$ cat src/rtl/reorder_buffer_pkg.sv
// Shared constants and types for the reorder buffer slice.
package rob_pkg;

  localparam int ROB_DEPTH = 16;
  localparam int ROB_TAG_W = 4;
  localparam int DISP_W    = 4;
  localparam int CMPL_W    = 6;
  localparam int PREG_W    = 6;
  localparam int BUNDLE_W  = 57;
  localparam int OCC_W     = ROB_TAG_W + 1;

  typedef logic [ROB_TAG_W-1:0] rob_tag_t;
  typedef logic [PREG_W-1:0]    preg_t;

  typedef struct packed {
    logic  valid;
    logic  done;
    preg_t old_p;
  } rob_entry_t;

endpackage

$ cat src/rtl/reorder_buffer_retire_sel.sv
// Counts leading valid&done entries starting at head (with wrap), capped at the retire width.
module rob_retire_sel
  import rob_pkg::*;
(
  input  rob_tag_t             head,
  input  logic [ROB_DEPTH-1:0] valid_vec,
  input  logic [ROB_DEPTH-1:0] done_vec,
  output logic [2:0]           ret_count
);

  logic [DISP_W-1:0] ready_s;

  genvar gk;
  for (gk = 0; gk < DISP_W; gk++) begin : g_ready
    assign ready_s[gk] = valid_vec[head + 4'(gk)] & done_vec[head + 4'(gk)];
  end

  // Stop at the first entry that cannot retire.
  always_comb begin
    ret_count = 3'd0;
    if (!ready_s[0]) begin
      ret_count = 3'd0;
    end else if (!ready_s[1]) begin
      ret_count = 3'd1;
    end else if (!ready_s[2]) begin
      ret_count = 3'd2;
    end else if (!ready_s[3]) begin
      ret_count = 3'd3;
    end else begin
      ret_count = 3'd4;
    end
  end

endmodule

$ cat src/rtl/reorder_buffer.sv
// 16-entry circular reorder buffer: 4-wide dispatch, 6 completion ports, 4-wide in-order retire.
module reorder_buffer
  import rob_pkg::*;
(
  input  logic                i_clk,
  input  logic                i_rst,
  input  logic [2:0]          i_ins_count,
  input  logic [BUNDLE_W-1:0] i_ins_bundle0,
  input  logic [BUNDLE_W-1:0] i_ins_bundle1,
  input  logic [BUNDLE_W-1:0] i_ins_bundle2,
  input  logic [BUNDLE_W-1:0] i_ins_bundle3,
  input  logic [PREG_W-1:0]   i_ins_old_p0,
  input  logic [PREG_W-1:0]   i_ins_old_p1,
  input  logic [PREG_W-1:0]   i_ins_old_p2,
  input  logic [PREG_W-1:0]   i_ins_old_p3,
  input  logic [CMPL_W-1:0]   i_cmpl_en,
  input  logic [ROB_TAG_W-1:0] i_cmpl0,
  input  logic [ROB_TAG_W-1:0] i_cmpl1,
  input  logic [ROB_TAG_W-1:0] i_cmpl2,
  input  logic [ROB_TAG_W-1:0] i_cmpl3,
  input  logic [ROB_TAG_W-1:0] i_cmpl4,
  input  logic [ROB_TAG_W-1:0] i_cmpl5,
  output logic [ROB_TAG_W-1:0] o_alloc_id0,
  output logic [ROB_TAG_W-1:0] o_alloc_id1,
  output logic [ROB_TAG_W-1:0] o_alloc_id2,
  output logic [ROB_TAG_W-1:0] o_alloc_id3,
  output logic [OCC_W-1:0]    o_free_count,
  output logic                o_empty,
  output logic [2:0]          o_ret_count,
  output logic [PREG_W-1:0]   o_ret_old_p0,
  output logic [PREG_W-1:0]   o_ret_old_p1,
  output logic [PREG_W-1:0]   o_ret_old_p2,
  output logic [PREG_W-1:0]   o_ret_old_p3
);

  rob_entry_t           entries_r     [ROB_DEPTH];
  rob_entry_t           entries_nxt_s [ROB_DEPTH];
  rob_tag_t             head_r, tail_r;
  logic [OCC_W-1:0]     occ_r, free_s;
  logic [2:0]           ret_count_r, ret_n_s;
  preg_t                ret_old_p_r   [DISP_W];
  preg_t                ret_old_p_nxt_s [DISP_W];
  preg_t                ins_old_p_s   [DISP_W];
  rob_tag_t             cmpl_tag_s    [CMPL_W];
  logic [ROB_DEPTH-1:0] valid_vec_s, done_vec_s, ret_mask_s, alloc_mask_s, cmpl_hit_s;
  preg_t                alloc_p_s     [ROB_DEPTH];
  logic                 disp_ok_s;
  logic                 bundle_unused_s;

  // Payload is carried on the interface only.
  assign bundle_unused_s = ^{i_ins_bundle0, i_ins_bundle1, i_ins_bundle2, i_ins_bundle3};

  assign ins_old_p_s = '{i_ins_old_p0, i_ins_old_p1, i_ins_old_p2, i_ins_old_p3};
  assign cmpl_tag_s  = '{i_cmpl0, i_cmpl1, i_cmpl2, i_cmpl3, i_cmpl4, i_cmpl5};

  assign free_s       = 5'(ROB_DEPTH) - occ_r;
  assign o_free_count = free_s;
  assign o_empty      = (occ_r == 5'd0);
  assign o_alloc_id0  = tail_r;
  assign o_alloc_id1  = tail_r + 4'd1;
  assign o_alloc_id2  = tail_r + 4'd2;
  assign o_alloc_id3  = tail_r + 4'd3;
  assign o_ret_count  = ret_count_r;
  assign o_ret_old_p0 = ret_old_p_r[0];
  assign o_ret_old_p1 = ret_old_p_r[1];
  assign o_ret_old_p2 = ret_old_p_r[2];
  assign o_ret_old_p3 = ret_old_p_r[3];

  // All-or-nothing dispatch, judged against free space at the start of the cycle.
  assign disp_ok_s = (i_ins_count <= 3'd4) && ({2'b00, i_ins_count} <= free_s);

  rob_retire_sel u_retire_sel (
    .head      (head_r),
    .valid_vec (valid_vec_s),
    .done_vec  (done_vec_s),
    .ret_count (ret_n_s)
  );

  genvar gi;
  for (gi = 0; gi < ROB_DEPTH; gi++) begin : g_ent
    assign valid_vec_s[gi]  = entries_r[gi].valid;
    assign done_vec_s[gi]   = entries_r[gi].done;
    assign ret_mask_s[gi]   = (4'(gi) - head_r) < {1'b0, ret_n_s};
    assign alloc_mask_s[gi] = disp_ok_s & ((4'(gi) - tail_r) < {1'b0, i_ins_count});
    assign alloc_p_s[gi]    = ins_old_p_s[2'(4'(gi) - tail_r)];
  end

  for (gi = 0; gi < DISP_W; gi++) begin : g_ret
    assign ret_old_p_nxt_s[gi] = (3'(gi) < ret_n_s) ? entries_r[head_r + 4'(gi)].old_p : '0;
  end

  // Per-entry hit from any enabled completion port.
  always_comb begin
    cmpl_hit_s = '0;
    for (int i = 0; i < ROB_DEPTH; i++) begin
      for (int k = 0; k < CMPL_W; k++) begin
        cmpl_hit_s[i] = cmpl_hit_s[i] | (i_cmpl_en[k] & (cmpl_tag_s[k] == 4'(i)));
      end
    end
  end

  // Entry update: allocation beats retirement beats completion.
  always_comb begin
    for (int i = 0; i < ROB_DEPTH; i++) begin
      entries_nxt_s[i] = entries_r[i];
      if (alloc_mask_s[i]) begin
        entries_nxt_s[i] = '{valid: 1'b1, done: 1'b0, old_p: alloc_p_s[i]};
      end else if (ret_mask_s[i]) begin
        entries_nxt_s[i].valid = 1'b0;
        entries_nxt_s[i].done  = 1'b0;
      end else if (cmpl_hit_s[i] && entries_r[i].valid) begin
        entries_nxt_s[i].done = 1'b1;
      end else begin
        entries_nxt_s[i] = entries_r[i];
      end
    end
  end

  // State and retire output registers.
  always_ff @(posedge i_clk or posedge i_rst) begin
    if (i_rst) begin
      head_r      <= 4'd0;
      tail_r      <= 4'd0;
      occ_r       <= 5'd0;
      ret_count_r <= 3'd0;
      for (int i = 0; i < ROB_DEPTH; i++) entries_r[i] <= '0;
      for (int k = 0; k < DISP_W; k++) ret_old_p_r[k] <= '0;
    end else begin
      head_r      <= head_r + {1'b0, ret_n_s};
      tail_r      <= tail_r + (disp_ok_s ? {1'b0, i_ins_count} : 4'd0);
      occ_r       <= occ_r - {2'b00, ret_n_s} + (disp_ok_s ? {2'b00, i_ins_count} : 5'd0);
      ret_count_r <= ret_n_s;
      entries_r   <= entries_nxt_s;
      ret_old_p_r <= ret_old_p_nxt_s;
    end
  end

endmodule

$ cat config.mk
export PLATFORM = ihp-sg13g2
export DESIGN_NAME = reorder_buffer
export DESIGN_NICKNAME = d
export VERILOG_FILES = /design/src/rtl/reorder_buffer_pkg.sv /design/src/rtl/reorder_buffer_retire_sel.sv /design/src/rtl/reorder_buffer.sv
export SDC_FILE = /design/constraint.sdc
export NUM_CORES = 1
export LEC_CHECK = 0
export BUFFER_PORTS_ARGS = -buffer_cell sg13g2_buf_2
export CAP_MARGIN = 20
export CORE_UTILIZATION = 51
export CTS_CLUSTER_SIZE = 4
export DETAILED_ROUTE_END_ITERATION = 16
export HOLD_SLACK_MARGIN = 0.05
export PLACE_DENSITY = 0.82
export SYNTH_ARGS = -nofsm -noshare
export SYNTH_HDL_FRONTEND = slang
export SYNTH_HIERARCHICAL = 1
export SYNTH_SLANG_ARGS = --single-unit
$ cat constraint.sdc
create_clock -name i_clk -period 3.69 [get_ports i_clk]
set_clock_uncertainty 0.05 [all_clocks]
set_input_delay 0.369 -clock i_clk [delete_from_list [all_inputs] [get_ports i_clk]]
set_output_delay 0.369 -clock i_clk [all_outputs]
set_load 0.005 [all_outputs]
==> results of run 1 <==
through the flow:
| stage | area (sq um) | utilization, % | setup slack (ps) | power [mW] | instances |
|---|---|---|---|---|---|
| 4_1_cts | 24800 | 57.0 | 646 | 12.5 | 1387 |
| 3_5_place_dp | 23300 | 53.5 | 634 | 10.5 | 1330 |
| 2_1_floorplan | 22500 | - | 207 | 9.11 | 1214 |
| 3_3_place_gp | 23300 | 53.5 | 688 | 10.3 | 1330 |
| 5_1_grt | 24800 | 57.0 | 469 | 13.2 | 1387 |
| 6_report | 24800 | 57.0 | 612 | 12.6 | 1387 |
synth_stat cells, types with 2 or more instances:
library cell | number | area, sq um
mux2_2 | 2 | 39.9
o21ai_1 | 67 | 608
dfrbpq_1 | 168 | 8230
nor4_1 | 3 | 32.7
nand2b_1 | 17 | 154
nor2_1 | 68 | 494
xor2_1 | 9 | 131
inv_2 | 3 | 21.8
a221oi_1 | 9 | 131
a21oi_1 | 50 | 454
nand2_1 | 81 | 588
and2_1 | 30 | 272
xnor2_1 | 25 | 363
buf_16 | 2 | 90.7
nand3b_1 | 2 | 25.4
inv_1 | 55 | 299
buf_4 | 6 | 87.1
buf_1 | 73 | 530
mux2_1 | 203 | 3680
and3_1 | 9 | 114
nand3_1 | 30 | 272
or2_1 | 15 | 136
buf_8 | 7 | 165
mux4_1 | 97 | 3700
a22oi_1 | 71 | 770
buf_2 | 13 | 118
nor2b_1 | 34 | 308
nor3_1 | 45 | 408
a21o_1 | 11 | 140
flip-flops by register name, summed over array words and instances, names as in the netlist:
signal / count
done_vec_s: 16
o_ret_old_p0: 6
o_ret_old_p2: 6
o_alloc_id0: 4
occ_r: 5
o_ret_count: 3
o_ret_old_p3: 6
head_r: 4
entries_r: 112
o_ret_old_p1: 6
layer usage:
| metal | track usage, % | vias to the layer above |
|---|---|---|
| Metal5 | 0.0399 | - |
| Metal4 | 0.288 | 12 |
| Metal3 | 17.3 | 544 |
| Metal2 | 27.5 | 5109 |
| Metal1 | - | 5024 |
layout make-up:
| type | count | area, sq um |
|---|---|---|
| Clock inverter | 8 | 43.5 |
| Multi-Input combinational cell | 886 | 12900 |
| Timing Repair Buffer | 217 | 1780 |
| Sequential cell | 168 | 8230 |
| Fill cell | 2182 | 18700 |
| Clock buffer | 49 | 1500 |
| Inverter | 59 | 332 |
layout by cell type (no fill, tap or decap):
| cell | Yosys | final |
|---|---|---|
| mux2_1 | 203 | 203 |
| dfrbpq_1 | 168 | 168 |
| buf_2 | 13 | 111 |
| buf_1 | 73 | 106 |
| mux4_1 | 97 | 97 |
| nand2_1 | 81 | 81 |
| a22oi_1 | 71 | 71 |
| nor2_1 | 68 | 68 |
| o21ai_1 | 67 | 67 |
| inv_1 | 55 | 63 |
| a21oi_1 | 50 | 50 |
| nor3_1 | 45 | 45 |
| nor2b_1 | 34 | 34 |
| buf_8 | 7 | 33 |
| and2_1 | 30 | 30 |
| nand3_1 | 30 | 30 |
| xnor2_1 | 25 | 25 |
| nand2b_1 | 17 | 17 |
| buf_16 | 2 | 16 |
| or2_1 | 15 | 15 |
| a21o_1 | 11 | 11 |
| a221oi_1 | 9 | 9 |
| and3_1 | 9 | 9 |
| xor2_1 | 9 | 9 |
| inv_2 | 3 | 3 |
| nor4_1 | 3 | 3 |
| nand3b_1 | 2 | 2 |
| mux2_2 | 2 | 2 |
| nor4_2 | 1 | 1 |
| and2_2 | 1 | 1 |
| or2_2 | 1 | 1 |
| and4_1 | 1 | 1 |
| or3_1 | 1 | 1 |
| a21oi_2 | 1 | 1 |
| nor2_2 | 1 | 1 |
| inv_4 | 1 | 1 |
| nor2b_2 | 1 | 1 |
worst register-to-register path: stages (launching register included):
cell and delay, ps:
dfrbpq_1 390, buf_1 270, buf_1 200, nand2_1 100
a21oi_1 90, a221oi_1 50, a22oi_1 150, nor2b_1 70
nor2_1 320, xor2_1 250, nor4_1 70, a221oi_1 270
o21ai_1 180, a21oi_2 130, mux2_2 210, nor2_2 70
xnor2_1 90
path summary, 6_finish.rpt:
check | start | endpoint | slack [ps] | cells past startpoint
min in group asynchronous | i_rst | entries_r[32]$_DFFE_PP0P_ | 320 | 2
min | done_vec_s[2]$_DFFE_PP0P_ | done_vec_s[2]$_DFFE_PP0P_ | 250 | 2
min reg2reg | done_vec_s[2]$_DFFE_PP0P_ | done_vec_s[2]$_DFFE_PP0P_ | 250 | 2
max reg2reg | head_r[2]$_DFF_PP0_ | occ_r[4]$_DFF_PP0_ | 610 | 16
max in group asynchronous | i_rst | o_alloc_id0[2]$_DFF_PP0_ | 2310 | 6
max | head_r[2]$_DFF_PP0_ | occ_r[4]$_DFF_PP0_ | 610 | 16
cells by family after synthesis:
kind of cell	synth area share, %
xor gates and xnor gates	2.20
muxes	33.0
and+or+nand+nor	12.9
DFF	36.6
AOI/OAI and AO/OA	9.41
buffers and inverters	5.88
power groups by stage:
stage | Sequential, mW | Clock, mW | Combinational (mW)
after floorplan | 4.05 | 0 | 5.06
after global placement | 4.26 | 0 | 6.05
after detailed placement | 4.30 | 0 | 6.20
after CTS | 4.30 | 1.93 | 6.26
after global routing | 4.39 | 2.03 | 6.74
final | 4.32 | 1.94 | 6.33
==> results_dict.tcl, run 1 <==
set metrics [dict create \
    syn_avg_cell_area_sq_um 18.5 \
    wl_metal3_microns 22700 \
    place_hpwl_microns 37900 \
    ctsHoldBuffers 0 \
    finalSetupViolations 0 \
    cap_violations 0 \
    rsz0062_at_grt "false" \
    yosysWarnings 4 \
    grt_max_degree 17 \
    worstPathRequired_ps 3890 \
    port_buffers 107 \
    p_seq_share_pct 34.3 \
    cp-start-kind "register" \
    synth_area_sq_um 22500 \
    grt_overflow 0 \
    drt_first_pass_iters 5 \
    fp-row-count 55 \
    ys.flop_type "dfrbpq_1" \
    netlist_instances 1214 \
    p_int_mw 8.37 \
    die_x_microns 245 \
    hold_violations 0 \
    arrival_ps 3280 \
    root_buffer "buf_8" \
    clock_path_buffers 3 \
    wl_metal2_microns 24800 \
    diodes 0 \
    coreArea_sq_um 43500 \
    critPathSlowestCell "dfrbpq_1" \
    p_leak_nw 1350 \
    grt_pass1_wl_microns 77500 \
    ctsResizeCount 0 \
    critPathMaxStageDelay_ps 390 \
    antenna_found_initial 0 \
    initial_utilization_pct 51.7 \
    status "complete, but fails checks" \
    power.density_nw_per_um2 507 \
    postCtsSetupRepairBufs 0 \
    finalSetupTns_ps 0 \
    drc 0 \
    cpLargestDelayFamily "compound AO/OA/AOI/OAI gates" \
    metal4WireLength_microns 3250 \
    crit_type "register to register" \
    hold_ws_ps 250 \
    synth.distinct_cells 38 \
    cts_tree "done" \
    syn_nets 1501 \
    power.switching_mw 4.22 \
    path_cells "buf_1 > buf_1 > nand2_1 > a21oi_1 > a221oi_1 > a22oi_1 > nor2b_1 > nor2_1 > xor2_1 > nor4_1 > a221oi_1 > o21ai_1 > a21oi_2 > mux2_2 > nor2_2 > xnor2_1" \
    highest_layer "Metal5" \
    critPathMaxFanout 8 \
    path_buf_inv 2 \
    fp.dieH_microns 245 \
    combPwrFrac_pct 50.3 \
    slew_headroom_pct 66.3 \
    worst_slew_pin_slew_ps 844 \
    drive_gt1_share_pct 12.4 \
    drv_fanout 1 \
    taps 0 \
    first_global_vias 10500 \
    crit_path_end_kind "register" \
    htree_levels 5 \
    peakVddDrop_uv 6920 \
    dr.first_iter.drc_count 918 \
    slew_viol_final 0 \
    detail-route-antenna-nets 0 \
    violations "fanout limit" \
    num_vias 10700 \
    wl_per_cell_microns 36.7 \
    cts.clk_slew.worst_paths_ps 30 \
    ys_seq_area_share_pct 36.6 \
    syn_to_final_growth_pct 10.4 \
    ios 336 \
    grt_use_total_pct 11.0 \
    dieArea_sq_um 60000 \
    ys_seq_elements 168 \
    drt-total-wl_microns 50900 \
    clock_latency_ps 380 \
    min_period_ps 3080 \
    numClockSinks 168 \
    fmax_mhz 325 \
    routabilityCongestion 0.528 \
    hold_path.class "register to register" \
    clockPowerShare_pct 15.4 \
    finalNetCount 1668 \
    avgViaCountPerCell 7.71 \
    fin_crit_sh_pct 83.4 \
    cts_inserted_buffers 49 \
    p_sw_share_pct 33.5 \
]
Note: power is estimated with default switching activity, not from simulation.
==> inputs of run 2 (changes only) <==
--- a/config.mk
+++ b/config.mk
@@ -7,11 +7,11 @@
 export LEC_CHECK = 0
 export BUFFER_PORTS_ARGS = -buffer_cell sg13g2_buf_2
 export CAP_MARGIN = 20
-export CORE_UTILIZATION = 51
+export CORE_UTILIZATION = 55
 export CTS_CLUSTER_SIZE = 4
 export DETAILED_ROUTE_END_ITERATION = 16
 export HOLD_SLACK_MARGIN = 0.05
-export PLACE_DENSITY = 0.82
+export PLACE_DENSITY = 0.84
 export SYNTH_ARGS = -nofsm -noshare
 export SYNTH_HDL_FRONTEND = slang
 export SYNTH_HIERARCHICAL = 1
==> constraint.sdc (replaced) <==
create_clock -name i_clk -period 3.1 [get_ports i_clk]
set_clock_uncertainty 0.05 [all_clocks]
set_input_delay 0.31 -clock i_clk [delete_from_list [all_inputs] [get_ports i_clk]]
set_output_delay 0.31 -clock i_clk [all_outputs]
set_load 0.005 [all_outputs]
==> results_dict.tcl, run 2 (synthesis gave the netlist of run 1 again) <==
set metrics [dict create \
    status "complete, but fails checks" \
    violations "fanout limit" \
    fmax_mhz 346 \
    min_period_ps 2890 \
    taps 0 \
    finalNonFillerCells 1397 \
    drv_fanout 1 \
    wl_metal2_microns 24700 \
    utilization_pct 61.6 \
    cts.clk_slew.worst_paths_ps 30 \
    final_common_cell "mux2_1" \
    finalSetupViolations 0 \
    root_buffer "buf_8" \
    port_buffers 107 \
    postCtsSetupRepairBufs 0 \
    slew_headroom_pct 76.7 \
    final_cell_mix "mux2_1, dfrbpq_1, buf_1" \
    peakVddDrop_uv 7360 \
    drc 0 \
    dieArea_sq_um 56300 \
    fp-row-count 53 \
    fin_crit_sh_pct 93.4 \
    avgViaCountPerCell 7.77 \
    cts_inserted_buffers 49 \
    routabilityCongestion 0.561 \
    grt_max_degree 17 \
    hold_path.class "primary input to register" \
    p_leak_nw 1170 \
    wl_metal3_microns 22100 \
    ctsHoldBuffers 0 \
    initial_utilization_pct 55.7 \
    clock_path_buffers 3 \
    diodes 0 \
    crit_type "register to register" \
    critPathMaxStageDelay_ps 310 \
    drive_gt1_share_pct 12.4 \
    clock_latency_ps 380 \
    worstPathRequired_ps 3290 \
    num_vias 10900 \
    place_inst 1340 \
    fin_ws_ps 206 \
    pre_cts_slack_ps 230 \
    finalNetCount 1678 \
    numClockSinks 168 \
    metal4WireLength_microns 4310 \
    antenna_found_initial 0 \
    grt_pass1_wl_microns 78100 \
    coreArea_sq_um 40400 \
    highest_layer "Metal5" \
    grt_overflow 0 \
    syn_to_final_growth_pct 10.7 \
    cap_violations 0 \
    cp-start-kind "register" \
    ctsResizeCount 0 \
    fp.dieH_microns 237 \
    grt_use_total_pct 12.0 \
    crit_path_end_kind "register" \
    slew_viol_final 0 \
    arrival_ps 3090 \
    first_global_vias 10600 \
    htree_levels 5 \
    detail-route-antenna-nets 0 \
    drt-total-wl_microns 51300 \
    place_hpwl_microns 38400 \
    critPathSlowestCell "dfrbpq_1" \
    finalSetupTns_ps 0 \
    path_cells "buf_1 > buf_2 > buf_1 > nor2_1 > a221oi_1 > a22oi_1 > nor2b_1 > nor2_1 > xor2_1 > nor4_1 > a221oi_1 > o21ai_1 > a21oi_2 > mux2_2 > nor2_2 > xnor2_1" \
    drt_first_pass_iters 6 \
    dr.first_iter.drc_count 908 \
    largest_register_ffs 112 \
    rsz0062_at_grt "false" \
    largest_register "entries_r" \
    power.density_nw_per_um2 603 \
    ios 336 \
    cts_tree "done" \
    die_x_microns 237 \
    worst_slew_pin_slew_ps 584 \
    critPathMaxFanout 8 \
    place_area_sq_um 23300 \
    stdcell_area_sq_um 24900 \
    hold_violations 0 \
    wl_per_cell_microns 36.7 \
]
run 2: cell count changes in the layout (fill, tap and decap cells not counted):
cell     previous run  this run
inv_1              63        62
nor2b_2             1         2
nor2b_1            34        33
buf_2             111       110
inv_2               3         4
buf_1             106       117
run 2: worst paths after layout:
| path | startpoint | slack, ps | to | cells after the start |
|---|---|---|---|---|
| worst max-delay path | head_r[0]$_DFF_PP0_ | 210 | occ_r[4]$_DFF_PP0_ | 16 |
| worst min-delay path | i_ins_count[2] | 230 | o_alloc_id0[0]$_DFF_PP0_ | 4 |
| worst max register to register | head_r[0]$_DFF_PP0_ | 210 | occ_r[4]$_DFF_PP0_ | 16 |
| worst min register to register | done_vec_s[2]$_DFFE_PP0P_ | 260 | done_vec_s[2]$_DFFE_PP0P_ | 2 |
| max in group asynchronous | i_rst | 1950 | entries_r[0]$_DFFE_PP0P_ | 6 |
| min in group asynchronous | i_rst | 290 | entries_r[4]$_DFFE_PP0P_ | 3 |
run 2: routing by layer:
metal   track usage [%]  vias to the layer above
Metal1                -                     5043
Metal2             29.3                     5130
Metal3             18.5                      648
Metal4             1.22                       31
Metal5           0.0437                        -
run 2: area by class of cell:
type | count | area, sq um
inverter | 59 | 334
clock buffer | 49 | 1500
multi-input combinational | 886 | 12900
timing repair buffer | 227 | 1850
clock inverter | 8 | 43.5
fill | 1896 | 15500
sequential | 168 | 8230
run 2: critical path, delay by kind of cell, from the launching register on:
family | cells | cell delay (ps)
compound gates | 5 | 840
buf+inv | 3 | 540
simple gates | 5 | 510
xor+xnor | 2 | 300
mux | 1 | 210
flops | 1 | 310
run 2: power by group:
| group | internal (mW) | total [mW] | switching, mW |
|---|---|---|---|
| clock | 1.54 | 2.27 | 0.733 |
| combinational | 4.06 | 7.58 | 3.51 |
| sequential | 4.36 | 5.16 | 0.796 |
| total | 9.97 | 15.0 | 5.04 |
run 2: per-stage QoR:
step | total power [mW] | hold WS (ps)
2_1_floorplan | 10.8 | 224
3_3_place_gp | 12.3 | 244
3_5_place_dp | 12.5 | 251
4_1_cts | 14.9 | 207
5_1_grt | 15.7 | 236
6_report | 15.0 | 229
==> inputs of run 3 (changes only) <==
--- a/config.mk
+++ b/config.mk
@@ -11,8 +11,7 @@
 export CTS_CLUSTER_SIZE = 4
 export DETAILED_ROUTE_END_ITERATION = 16
 export HOLD_SLACK_MARGIN = 0.05
-export PLACE_DENSITY = 0.84
+export PLACE_DENSITY = 0.83
 export SYNTH_ARGS = -nofsm -noshare
 export SYNTH_HDL_FRONTEND = slang
-export SYNTH_HIERARCHICAL = 1
 export SYNTH_SLANG_ARGS = --single-unit
==> results_dict.tcl, run 3 <==
set metrics [dict create \
    syn_nets 1613 \
    postCtsSetupRepairBufs 0 \
    synth_area_leaders "dfrbpq_1, mux4_1, mux2_1" \
    place_area_sq_um 23200 \
    dr.first_iter.drc_count 1097 \
    clock_path_buffers 3 \
    die_x_microns 241 \
    drc 0 \
    wl_per_cell_microns 39.4 \
    yosysTopAreaCell "dfrbpq_1" \
    antenna_found_initial 0 \
    cts_inserted_buffers 49 \
    largest_register_ffs 112 \
    drt_first_pass_iters 5 \
    stdcell_area_sq_um 24800 \
    synth_area_sq_um 23300 \
    grt_pass1_wl_microns 81300 \
    highest_layer "Metal5" \
    root_buffer "buf_8" \
    taps 0 \
    finalSetupTns_ps 0 \
    ys_seq_area_share_pct 35.3 \
    hold_ws_ps 159 \
    routabilityCongestion 0.606 \
    first_global_vias 10700 \
    diodes 0 \
    ios 336 \
    final_common_cell "mux2_1" \
    slew_viol_final 0 \
    initial_utilization_pct 55.6 \
    ys_seq_elements 168 \
    cts.clk_slew.worst_paths_ps 30 \
    htree_levels 5 \
    synth_common_cells "buf_1, mux2_1, dfrbpq_1" \
    ctsHoldBuffers 0 \
    slew_headroom_pct 68.5 \
    wl_metal2_microns 25500 \
    worst_slew_pin_slew_ps 791 \
    final_cell_mix "mux2_1, dfrbpq_1, buf_2" \
    wl_metal3_microns 23400 \
    crit_path_end_kind "register" \
    drv_fanout 1 \
    cts_tree "done" \
    min_period_ps 2950 \
    arrival_ps 3130 \
    detail-route-antenna-nets 0 \
    num_vias 10900 \
    finalSetupViolations 0 \
    yosysTopAreaCellShare_pct 35.3 \
    grt_use_total_pct 12.3 \
    metal4WireLength_microns 5610 \
    dieArea_sq_um 58000 \
    cp-start-kind "register" \
    largest_register "entries_r" \
    fin_crit_sh_pct 95.1 \
    port_buffers 107 \
    utilization_pct 59.0 \
    syn_avg_cell_area_sq_um 17.6 \
    numClockSinks 168 \
    multi_input_area_sq_um 12800 \
    hold_violations 0 \
    clock_latency_ps 380 \
    avgViaCountPerCell 7.85 \
    grt_overflow 0 \
    violations "fanout limit" \
    critPathMaxFanout 8 \
    syn_to_final_growth_pct 6.21 \
    yosysWarnings 1 \
    rsz0062_at_grt "false" \
    hold_path.class "primary input to async pin" \
    fp-row-count 54 \
    ff_latch_area_sq_um 8230 \
    grt_max_degree 17 \
    synth_most_common_cell "buf_1" \
    status "complete, but fails checks" \
    synth.distinct_cells 38 \
    worstPathRequired_ps 3290 \
    ctsResizeCount 0 \
    drt-total-wl_microns 54600 \
    fmax_mhz 339 \
    netlist_instances 1326 \
    drive_gt1_share_pct 12.8 \
    finalNetCount 1668 \
    fill_cells 2067 \
    fp.dieH_microns 241 \
    ys.flop_type "dfrbpq_1" \
    place_hpwl_microns 40500 \
    cap_violations 0 \
    coreArea_sq_um 41900 \
    crit_type "register to register" \
]
-- run 3: cell count changes in the layout (fill, tap and decap cells not counted), sizes merged, moves of 7 or more --
cell,change
mux2,-24
nor2b,+7
nand2,-11
nor3,-12
nor2,-7
nand3b,+7
nand4,+7
a221oi,+11
-- run 3: worst max-delay path: stages, from the launching register on --
cell	delay (ps)
dfrbpq_1	280
buf_2	190
buf_1	150
buf_1	270
buf_1	270
buf_1	280
buf_1	250
buf_1	380
mux4_1	300
nand2_1	100
a21oi_1	120
a21oi_1	50
nor2_1	110
-- run 3: cell families (layout without fill, tap and decap cells) --
family / after synthesis / count (layout) / synth area share (%)
AOI/OAI and AO/OA: 216 / 216 / 9.53
xor gates and xnor gates: 38 / 38 / 2.37
and+or+nand+nor: 350 / 350 / 13.3
buffers and inverters: 277 / 338 / 9.75
DFF: 168 / 168 / 35.3
muxes: 277 / 277 / 29.8
-- run 3: final timing paths --
check | from | end | slack, ps | depth (start not counted)
max | head_r[0]$_DFF_PP0_ | o_ret_old_p2[3]$_DFF_PP0_ | 150 | 12
min | i_rst | o_ret_old_p1[2]$_DFF_PP0_ | 160 | 2
max reg2reg | head_r[0]$_DFF_PP0_ | o_ret_old_p2[3]$_DFF_PP0_ | 150 | 12
min reg2reg | done_vec_s[8]$_DFFE_PP0P_ | done_vec_s[8]$_DFFE_PP0P_ | 250 | 2
max in group asynchronous | i_rst | o_ret_old_p3[2]$_DFF_PP0_ | 1890 | 6
min in group i_clk | i_ins_count[1] | o_alloc_id0[1]$_DFF_PP0_ | 210 | 4
-- run 3: area by class of cell --
class	instances	area share (%)
clock buffers	49	6.07
flip-flops and latches	168	33.2
clock inverters	8	0.176
repair buffers	227	7.50
multi-input cells	881	51.7
inverters	54	1.28
-- run 3: per-layer routing --
layer	GRT usage, %	up-vias
Metal5	0	-
Metal2	29.7	5107
Metal3	18.7	728
Metal4	2.27	15
Metal1	-	5044
-- run 3: stage by stage --
stage / setup slack [ps] / cells
global placement: 324 / 1330
global route: 26.6 / 1387
detailed placement: 295 / 1330
finish: 151 / 1387
floorplan: 844 / 1326
CTS: 231 / 1387
Power of run 3 is left out: the tool's default activity adds up to more than one toggle a clock period on the data nets, which glitch-free logic cannot reach.
